File: src/rtl/uart_pkg.sv
// Shared FSM state type, parity-mode encoding and bit-timing/parity helpers
// for the FIFO-fed UART transmitter.
package uart_pkg;

  typedef enum logic [2:0] {
    IDLE  = 3'd0,
    START = 3'd1,
    DATA  = 3'd2,
    PAR   = 3'd3,
    STOP  = 3'd4
  } uart_state_e;

  localparam int PARITY_NONE = 0;
  localparam int PARITY_ODD  = 1;
  localparam int PARITY_EVEN = 2;

  function automatic int clks_per_bit(input int clk_freq, input int baud_rate);
    return clk_freq / baud_rate;
  endfunction

  // Payload is zero-extended to 9 bits; the padding does not change the XOR.
  function automatic logic parity_bit(input logic [8:0] data, input int mode);
    logic p;
    p = ^data;
    if (mode == PARITY_ODD) begin
      return ~p;
    end else begin
      return p;
    end
  endfunction

endpackage

File: src/rtl/uart_sync_fifo.sv
// Single-clock FIFO with occupancy count; pushes are refused when full and
// pops are ignored when empty.
module uart_sync_fifo #(
  parameter int WIDTH = 8,
  parameter int DEPTH = 16
) (
  input  logic                       clk,
  input  logic                       rst,
  input  logic                       push_i,
  input  logic [WIDTH-1:0]           push_data_i,
  input  logic                       pop_i,
  output logic [WIDTH-1:0]           pop_data_o,
  output logic [$clog2(DEPTH):0]     count_o,
  output logic                       full_o,
  output logic                       empty_o
);

  localparam int AW = $clog2(DEPTH);

  logic [WIDTH-1:0] mem_q [DEPTH];
  logic [AW-1:0]    wr_ptr_q;
  logic [AW-1:0]    rd_ptr_q;
  logic [AW:0]      count_q;
  logic             push_s;
  logic             pop_s;

  assign full_o     = (count_q == (AW+1)'(DEPTH));
  assign empty_o    = (count_q == (AW+1)'(0));
  assign push_s     = push_i && !full_o;
  assign pop_s      = pop_i && !empty_o;
  assign pop_data_o = mem_q[rd_ptr_q];
  assign count_o    = count_q;

  // Storage is not reset: pointers and count alone define which entries are live.
  always_ff @(posedge clk) begin
    if (push_s) begin
      mem_q[wr_ptr_q] <= push_data_i;
    end
  end

  // Pointers wrap naturally because DEPTH is a power of two.
  always_ff @(posedge clk or posedge rst) begin
    if (rst) begin
      wr_ptr_q <= AW'(0);
      rd_ptr_q <= AW'(0);
      count_q  <= (AW+1)'(0);
    end else begin
      if (push_s) begin
        wr_ptr_q <= wr_ptr_q + AW'(1);
      end
      if (pop_s) begin
        rd_ptr_q <= rd_ptr_q + AW'(1);
      end
      case ({push_s, pop_s})
        2'b10:   count_q <= count_q + (AW+1)'(1);
        2'b01:   count_q <= count_q - (AW+1)'(1);
        default: count_q <= count_q;
      endcase
    end
  end

endmodule

File: src/rtl/uart_tx_fifo.sv
// UART transmitter fed by a word FIFO: start bit, LSB-first payload, optional
// parity and one or two stop bits, with back-to-back frames while words remain.
module uart_tx_fifo
  import uart_pkg::*;
#(
  parameter int CLK_FREQ   = 50_000_000,
  parameter int BAUD_RATE  = 115200,
  parameter int DATA_BITS  = 8,
  parameter int PARITY     = 0,
  parameter int STOP_BITS  = 1,
  parameter int FIFO_DEPTH = 16
) (
  input  logic                          clk,
  input  logic                          rst,
  input  logic                          tx_valid,
  input  logic [DATA_BITS-1:0]          tx_data,
  output logic                          tx_ready,
  output logic                          tx_serial,
  output logic                          tx_busy,
  output logic [$clog2(FIFO_DEPTH):0]   fifo_count,
  output logic                          fifo_empty
);

  localparam int CPB   = clks_per_bit(CLK_FREQ, BAUD_RATE);
  localparam int CNT_W = (CPB > 1) ? $clog2(CPB) : 1;

  if (DATA_BITS < 5 || DATA_BITS > 9) begin : g_bad_data_bits
    $error("uart_tx_fifo: DATA_BITS must be in 5..9");
  end
  if (PARITY < 0 || PARITY > 2) begin : g_bad_parity
    $error("uart_tx_fifo: PARITY must be 0, 1 or 2");
  end
  if (STOP_BITS < 1 || STOP_BITS > 2) begin : g_bad_stop_bits
    $error("uart_tx_fifo: STOP_BITS must be 1 or 2");
  end
  if (FIFO_DEPTH < 2 || (FIFO_DEPTH & (FIFO_DEPTH - 1)) != 0) begin : g_bad_depth
    $error("uart_tx_fifo: FIFO_DEPTH must be a power of two, at least 2");
  end
  if (CPB < 2) begin : g_bad_cpb
    $error("uart_tx_fifo: CLK_FREQ/BAUD_RATE must be at least 2");
  end

  uart_state_e            state_q;
  logic [CNT_W-1:0]       baud_cnt_q;
  logic [3:0]             bit_cnt_q;
  logic [DATA_BITS-1:0]   shift_q;
  logic                   par_q;
  logic                   tx_serial_q;
  logic                   tx_busy_q;

  logic                   fifo_full_s;
  logic                   fifo_empty_s;
  logic [DATA_BITS-1:0]   fifo_rd_data_s;
  logic                   bit_end_s;
  logic                   last_stop_s;
  logic                   pop_s;

  uart_sync_fifo #(
    .WIDTH (DATA_BITS),
    .DEPTH (FIFO_DEPTH)
  ) u_fifo (
    .clk         (clk),
    .rst         (rst),
    .push_i      (tx_valid),
    .push_data_i (tx_data),
    .pop_i       (pop_s),
    .pop_data_o  (fifo_rd_data_s),
    .count_o     (fifo_count),
    .full_o      (fifo_full_s),
    .empty_o     (fifo_empty_s)
  );

  assign tx_ready   = !fifo_full_s;
  assign fifo_empty = fifo_empty_s;
  assign tx_serial  = tx_serial_q;
  assign tx_busy    = tx_busy_q;

  assign bit_end_s   = (baud_cnt_q == CNT_W'(CPB - 1));
  assign last_stop_s = (state_q == STOP) && bit_end_s && (bit_cnt_q == 4'(STOP_BITS - 1));
  // A word is taken from an idle line, or at the end of the final stop bit for zero-gap chaining.
  assign pop_s       = !fifo_empty_s && ((state_q == IDLE) || last_stop_s);

  // Frame sequencer; the line and busy flag are registered alongside the state.
  always_ff @(posedge clk or posedge rst) begin
    if (rst) begin
      state_q     <= IDLE;
      baud_cnt_q  <= CNT_W'(0);
      bit_cnt_q   <= 4'd0;
      shift_q     <= '0;
      par_q       <= 1'b0;
      tx_serial_q <= 1'b1;
      tx_busy_q   <= 1'b0;
    end else if (pop_s) begin
      state_q     <= START;
      baud_cnt_q  <= CNT_W'(0);
      bit_cnt_q   <= 4'd0;
      shift_q     <= fifo_rd_data_s;
      par_q       <= parity_bit(9'(fifo_rd_data_s), PARITY);
      tx_serial_q <= 1'b0;
      tx_busy_q   <= 1'b1;
    end else begin
      case (state_q)
        IDLE: begin
          baud_cnt_q  <= CNT_W'(0);
          bit_cnt_q   <= 4'd0;
          tx_serial_q <= 1'b1;
          tx_busy_q   <= 1'b0;
        end
        START: begin
          if (bit_end_s) begin
            baud_cnt_q  <= CNT_W'(0);
            bit_cnt_q   <= 4'd0;
            state_q     <= DATA;
            tx_serial_q <= shift_q[0];
            shift_q     <= {1'b0, shift_q[DATA_BITS-1:1]};
          end else begin
            baud_cnt_q <= baud_cnt_q + CNT_W'(1);
          end
        end
        DATA: begin
          if (bit_end_s) begin
            baud_cnt_q <= CNT_W'(0);
            if (bit_cnt_q == 4'(DATA_BITS - 1)) begin
              bit_cnt_q <= 4'd0;
              if (PARITY != PARITY_NONE) begin
                state_q     <= PAR;
                tx_serial_q <= par_q;
              end else begin
                state_q     <= STOP;
                tx_serial_q <= 1'b1;
              end
            end else begin
              bit_cnt_q   <= bit_cnt_q + 4'd1;
              tx_serial_q <= shift_q[0];
              shift_q     <= {1'b0, shift_q[DATA_BITS-1:1]};
            end
          end else begin
            baud_cnt_q <= baud_cnt_q + CNT_W'(1);
          end
        end
        PAR: begin
          if (bit_end_s) begin
            baud_cnt_q  <= CNT_W'(0);
            bit_cnt_q   <= 4'd0;
            state_q     <= STOP;
            tx_serial_q <= 1'b1;
          end else begin
            baud_cnt_q <= baud_cnt_q + CNT_W'(1);
          end
        end
        STOP: begin
          if (bit_end_s) begin
            baud_cnt_q <= CNT_W'(0);
            if (bit_cnt_q == 4'(STOP_BITS - 1)) begin
              bit_cnt_q   <= 4'd0;
              state_q     <= IDLE;
              tx_serial_q <= 1'b1;
              tx_busy_q   <= 1'b0;
            end else begin
              bit_cnt_q <= bit_cnt_q + 4'd1;
            end
          end else begin
            baud_cnt_q <= baud_cnt_q + CNT_W'(1);
          end
        end
        default: begin
          state_q     <= IDLE;
          baud_cnt_q  <= CNT_W'(0);
          bit_cnt_q   <= 4'd0;
          tx_serial_q <= 1'b1;
          tx_busy_q   <= 1'b0;
        end
      endcase
    end
  end

endmodule

File: config.mk
export PLATFORM = ihp-sg13g2
export DESIGN_NAME = uart_tx_fifo
export DESIGN_NICKNAME = d
export VERILOG_FILES = /design/src/rtl/uart_pkg.sv /design/src/rtl/uart_sync_fifo.sv /design/src/rtl/uart_tx_fifo.sv
export SDC_FILE = /design/constraint.sdc
export NUM_CORES = 1
export LEC_CHECK = 0
export BUFFER_PORTS_ARGS = -buffer_cell sg13g2_buf_2
export CAP_MARGIN = 20
export CORE_ASPECT_RATIO = 0.75
export CORE_MARGIN = 20
export CORE_UTILIZATION = 56
export CTS_BUF_LIST = sg13g2_buf_8
export CTS_CLUSTER_SIZE = 5
export DETAILED_ROUTE_END_ITERATION = 16
export GPL_TIMING_DRIVEN = 0
export MAX_ROUTING_LAYER = Metal4
export PLACE_DENSITY = 0.79
export SLEW_MARGIN = 20
export SYNTH_ARGS = -nofsm -noshare
export SYNTH_HDL_FRONTEND = slang
export SYNTH_SLANG_ARGS = --single-unit
File: constraint.sdc
create_clock -name clk -period 1.4 [get_ports clk]
set_clock_uncertainty 0.15 [all_clocks]
set_input_delay 0.07 -clock clk [delete_from_list [all_inputs] [get_ports clk]]
set_output_delay 0.07 -clock clk [all_outputs]
set_load 0.1 [all_outputs]
# Word level (Yosys, flattened, before mapping)
# Memory sizes are Yosys's and may differ from the RTL's.
# Index checks and enable logic that the tools add are counted.
# op_classes
reduce_logical	21
eq_ne	19
n_lt_le_gt_ge	0
n_addsub	6
mux	38
bitwise_logic	0
shifts	0
n_mul	0
n_div	0
# op_table
cell	count
8-bit 2-to-1 mux	4
9-bit 2-to-1 mux	3
4-bit 2-to-1 mux	6
3-bit 2-to-1 mux	7
3-bit by 2-bit != test with 1-bit output (second input constant)	6
8-bit case mux with 2 select lines	1
3-bit case mux with 5 select lines	1
4-bit by 1-bit adder with 4-bit output (second input constant)	3
1-bit 2-to-1 mux	12
4-bit case mux with 3 select lines	1
5-bit case mux with 2 select lines	1
9-bit by 1-bit adder with 9-bit output (second input constant)	1
9-bit == test (second input constant)	1
7-bit AND reduction	1
3-bit by 2-bit == test with 1-bit output (second input constant)	2
3-bit by 1-bit != test with 1-bit output (second input constant)	2
3-bit AND reduction	2
5-bit by 1-bit adder with 5-bit output (second input constant)	1
5-bit == test (second input constant)	1
1-bit logical AND	5
5-bit zero test	1
5-bit AND reduction	1
5-bit by 1-bit subtractor with 5-bit output (second input constant)	1
4-bit by 3-bit == test with 1-bit output (second input constant)	1
other kinds (17)	19
# totals
romBits	0
memories	1
register_bits	39
ram_bits	128
input_bits	11
latchBits	0
output_inout_bits	9
word_cells	94
# mem_list
memory	depth	word_bits	read_ports	rd_ports_with_merged_regs	wr	line	source
u_fifo.mem_q	16	8	1	0	1	uart_sync_fifo.sv:20	logic [WIDTH-1:0] mem_q [DEPTH];

# Logic depth before layout (Yosys ltp)
# logic_depth
depth_word	8
ltp_mapped	9
depth_no_buf	6

# Modules after synthesis
# A second synthesis with hierarchy kept.
# unflattened
cells_unflattened	641
hier_area_um2	15118.6
# modules_own_cells
module	seq_area_each_um2	n_inst	cells_per_inst	area_per_inst_um2
uart_sync_fifo	6907.4	1	463	12286.4
uart_tx_fifo	1273.7	1	178	2832.2

# Worst setup path after synthesis
# Ideal clock, no wire load.
# synth_path
path_kind	register to register
start	register u_fifo.count_q[1], in the netlist u_fifo.count_o[1]
end	register tx_busy_q, in the netlist tx_busy
setup_ns	0.119
path_stages_with_launch	7
path_slack_ns	-0.565
n_path_buf	1
t_arrival_ns	1.696
synth_period_minus_slack_ns	1.965
required_ns	1.131
cell_sequence	dfrbpq_1 -> buf_4 -> nor3_2 -> nand2b_1 -> nor2_1 -> o21ai_1 -> a21o_1
# synth_via
elab_chain_len	5
elab_cells_between_ends	8
cone_classes	eq/ne (3); mux (1); reduce/logical (4)
# synth_rtl
item	line	source
from (decl)	uart_sync_fifo.sv:23	logic [AW:0] count_q;
from (signal assigned)	uart_sync_fifo.sv:46	count_q <= (AW+1)'(0);
from (signal assigned)	uart_sync_fifo.sv:55	2'b10: count_q <= count_q + (AW+1)'(1);
from (signal assigned)	uart_sync_fifo.sv:56	2'b01: count_q <= count_q - (AW+1)'(1);
5-bit zero test (*)	uart_sync_fifo.sv:28	assign empty_o = (count_q == (AW+1)'(0));
named net fifo_empty	uart_tx_fifo.sv:21	output logic fifo_empty
1-bit zero test (*)	uart_tx_fifo.sv:81	assign pop_s = !fifo_empty_s && ((state_q == IDLE) || last_stop_s);
1-bit logical AND (*)	uart_tx_fifo.sv:81	
3-bit by 1-bit != test with 1-bit output (no source line) (tied with other cells)	--	
3-bit AND reduction (no source line)	--	
to (signal assigned)	uart_tx_fifo.sv:92	tx_busy_q <= 1'b0;
to (signal assigned)	uart_tx_fifo.sv:100	tx_busy_q <= 1'b1;
to (signal assigned)	uart_tx_fifo.sv:107	tx_busy_q <= 1'b0;
to (decl)	uart_tx_fifo.sv:49	logic tx_busy_q;
# The timed path passes the listed nets; every way through them passes the cells marked *.
# A chain may end at the register's enable or synchronous reset.

# Final worst setup path
# layout_path
start	register bit_cnt_q[0]
end	register u_fifo.rd_ptr_q[2]
# layout_via
elab_chain_len	5
# layout_rtl
item	line	source
from (decl)	uart_tx_fifo.sv:45	logic [3:0] bit_cnt_q;
from (signal assigned)	uart_tx_fifo.sv:133	bit_cnt_q <= bit_cnt_q + 4'd1;
from (signal assigned)	uart_tx_fifo.sv:160	bit_cnt_q <= bit_cnt_q + 4'd1;
4-bit zero test	uart_tx_fifo.sv:79	assign last_stop_s = (state_q == STOP) && bit_end_s && (bit_cnt_q == 4'(STOP_BITS - 1));
1-bit logical AND	uart_tx_fifo.sv:79	
1-bit logical OR	uart_tx_fifo.sv:81	
1-bit logical AND	uart_tx_fifo.sv:81	
1-bit logical AND	uart_sync_fifo.sv:30	assign pop_s = pop_i && !empty_o;
to (signal assigned)	uart_sync_fifo.sv:52	rd_ptr_q <= rd_ptr_q + AW'(1);
to (decl)	uart_sync_fifo.sv:22	logic [AW-1:0] rd_ptr_q;
# Every way passes these cells.

==> impl_metrics.toml <==
[floorplan]
tap_cells = 0
io_pins = 20
die_height_um = 180
rows = 36
start_util_pct = 57.9
die_w_um = 227
core_um2 = 25400
die_area_um2 = 40900

[placement]
dpl_worst_slack_ps = -702
dpl_cell_area_um2 = 16100
io_buffers = 11
dp_hpwl_um = 18900
gp_congestion = 0.576
dp.cells = 776

[cells_and_area]
drive_gt1_share_pct = 18.8
finalInstanceArea_um2 = 18400
final_util_pct = 72.3
area_growth_pct = 24.9
diodes = 0
final_nets = 891
finalNonFillerCells = 886

[routing]
wl_metal2_um = 15100
drt_first_pass_iters = 4
vias_per_cell = 6.13
drt_iter0_markers = 234
dr_total_vias = 5429
metal4_length_um = 715
ant_nets = 0
drt-total-wl_um = 28700
drc = 0
wl_per_cell_um = 32.4
wl_metal3_um = 12900

[global_routing]
grt_max_degree = 17
grt_util_all_layers_pct = 12.7
gr-total-overflow = 0
grt_pass1_wl_um = 42600
grt_pass1_vias = 5752
antenna_found_initial = 0

[worst_hold_path]
hp-class = "reg2reg"
whs_path_depth = 1

[power]
irDropWorstVdd_mv = 10.2
pwr-share-seq_pct = 50.4
power.density_nw_per_um2 = 1110
swShare_pct = 24.0
leakage_nw = 608
power_frac_clock_pct = 19.7
power.internal_mw = 15.5
power_switching_mw = 4.91
pwr-share-comb_pct = 29.8

[outcome]
violations = "fanout limit, setup timing"
status = "finished, violations left"

[sta]
rsz0062_at_grt = "true"
period_share_pct = 109
slew_violations = 0
hold_viol = 0
finalSetupViolCount = 136
fmax_mhz = 655
period_needed_ps = 1530
worstMarginPinSlew_ps = 241
fin_ws_ps = -126
fanout_violations = 1
whs_ps = 143
max_slew_margin_pct = 90.4

[yosys]
synth_area_um2 = 14700
syn_inst = 609
yosysSeqAreaShare_pct = 55.7
yosys_warnings = 1
syn_avg_cell_area_um2 = 24.1
synth-seq-cells = 167
ys_types = 36

[worst_setup_path]
crit_path_cell_trace = "nor4_2, and4_1, a21oi_2, buf_8, buf_1, buf_8, nor3_2, buf_1, xor2_1"
crit_path_max_fanout = 5
cp_slowest_cell = "dfrbpq_2"
worst-path-stages = 9
cp-start-kind = "flip-flop"
critical-path-max-stage-delay_ps = 210
critPathCaptureType = "flip-flop"
critPathBufInv = 4
cp_top_family = "simple AND/OR/NAND/NOR gates"
criticalPathCategory = "reg2reg"
r2r_slack_ps = -130
crit_arrival_ps = 1550
reg2reg_depth = 9
cp.required_ps = 1420

[clock_network]
root_buffer = "buf_8"
cts.sinks = 167
clockBufferDepth = 3
cts_buffers = 49
clock_latency_ps = 310
path_clk_slew_ps = 30
cts_tree = "built"
h-tree-depth = 5

[run]
maxCapViolCount = 0
-- kinds of logic after synthesis --
kind of cell	Yosys count	synth area share, %
mux	185	27.3
flops	167	55.7
simple gates	117	7.04
buf+inv	72	4.85
compound gates	45	2.92
xor+xnor	22	2.17
other cells	1	0.0494
-- placed cells by master (no fill, tap or decap), drive strengths merged --
cell	Yosys	layout
xor2	10	10
nor2	35	35
dlygate4sd3	0	10
nand2b	8	8
nand3	8	8
and3	2	2
buf	61	193
or4	1	1
a22oi	5	5
nor4	3	3
tiehi	1	128
dfrbpq	167	167
and2	7	7
inv	11	19
or2	2	2
a21o	2	2
nor2b	17	17
nand3b	1	1
mux4	33	33
nor3	7	7
nand4	3	3
nand2	21	21
a21oi	23	23
o21ai	15	15
and4	2	2
mux2	152	152
xnor2	12	12
-- layout make-up --
type | count | area (µm²)
multi-input combinational | 369 | 5910
clock inverter | 8 | 43.5
clock buffer | 49 | 1160
buffer | 56 | 853
fill | 969 | 7050
tie | 128 | 929
inverter | 11 | 67.1
sequential | 167 | 8200
timing repair buffer | 98 | 1190
-- power by group through the flow --
stage	combinational, mW	clock [mW]	sequential, mW
CTS	5.89	4.03	10.3
detailed placement	5.55	0	10.3
floorplan	4.16	0	10.3
global route	6.47	4.26	10.5
finish	6.10	4.04	10.3
global placement	5.33	0	10.2
-- Yosys cell counts (all sizes together) --
master	number	area share, %
nand2b	8	0.49
tiehi	1	0.049
nor2b	17	1.0
dfrbpq	167	56
and4	2	0.20
inv	11	0.42
nor2	35	1.8
mux4	33	8.6
or2	2	0.12
a21oi	23	1.5
o21ai	15	0.93
nand3b	1	0.086
mux2	152	19
or4	1	0.099
a22oi	5	0.37
nor3	7	0.48
nor4	3	0.37
nand4	3	0.22
xnor2	12	1.2
and3	2	0.17
xor2	10	0.99
a21o	2	0.17
buf	61	4.4
and2	7	0.43
nand2	21	1.1
nand3	8	0.49
-- final timing paths --
check                         startpoint                 end
min in group asynchronous            rst  u_fifo.wr_ptr_q[2]
max                         bit_cnt_q[0]  u_fifo.rd_ptr_q[2]
max reg2reg                 bit_cnt_q[0]  u_fifo.rd_ptr_q[2]
max in group asynchronous            rst       baud_cnt_q[3]
min                        baud_cnt_q[0]       baud_cnt_q[0]
min reg2reg                baud_cnt_q[0]       baud_cnt_q[0]
-- layer usage --
metal / up-vias / global-route usage [%] / part of all wire (%)
Metal5: - / - / 0
Metal4: 0 / 0.213 / 2.5
Metal3: 116 / 15.4 / 45
Metal2: 2566 / 21.7 / 53
Metal1: 2747 / - / -
-- stage by stage --
step                      total power [mW]  setup TNS [ps]
final                                 20.5           -7260
after global routing                  21.2          -14130
after CTS                             20.2           -1120
after detailed placement              15.9          -30710
after global placement                15.5           -5280
after floorplan                       14.5          -10880
-- sequential cells by signal, indices dropped and copies added (netlist names) --
name             cells
u_fifo.count_o       5
u_fifo.mem_q       128
tx_serial            1
tx_busy              1
u_fifo.rd_ptr_q      4
state_q              3
u_fifo.wr_ptr_q      4
bit_cnt_q            4
shift_q              8
baud_cnt_q           9
-- timing repair --
action                                 CTS  global route
resized for setup                       76            26
setup buffers                           25            25
pin swaps                               14            17
setup endpoints to repair              149           157
hold buffers                            10             0
endpoints found under the hold margin   57             0
(Power assumes the default switching activity.)
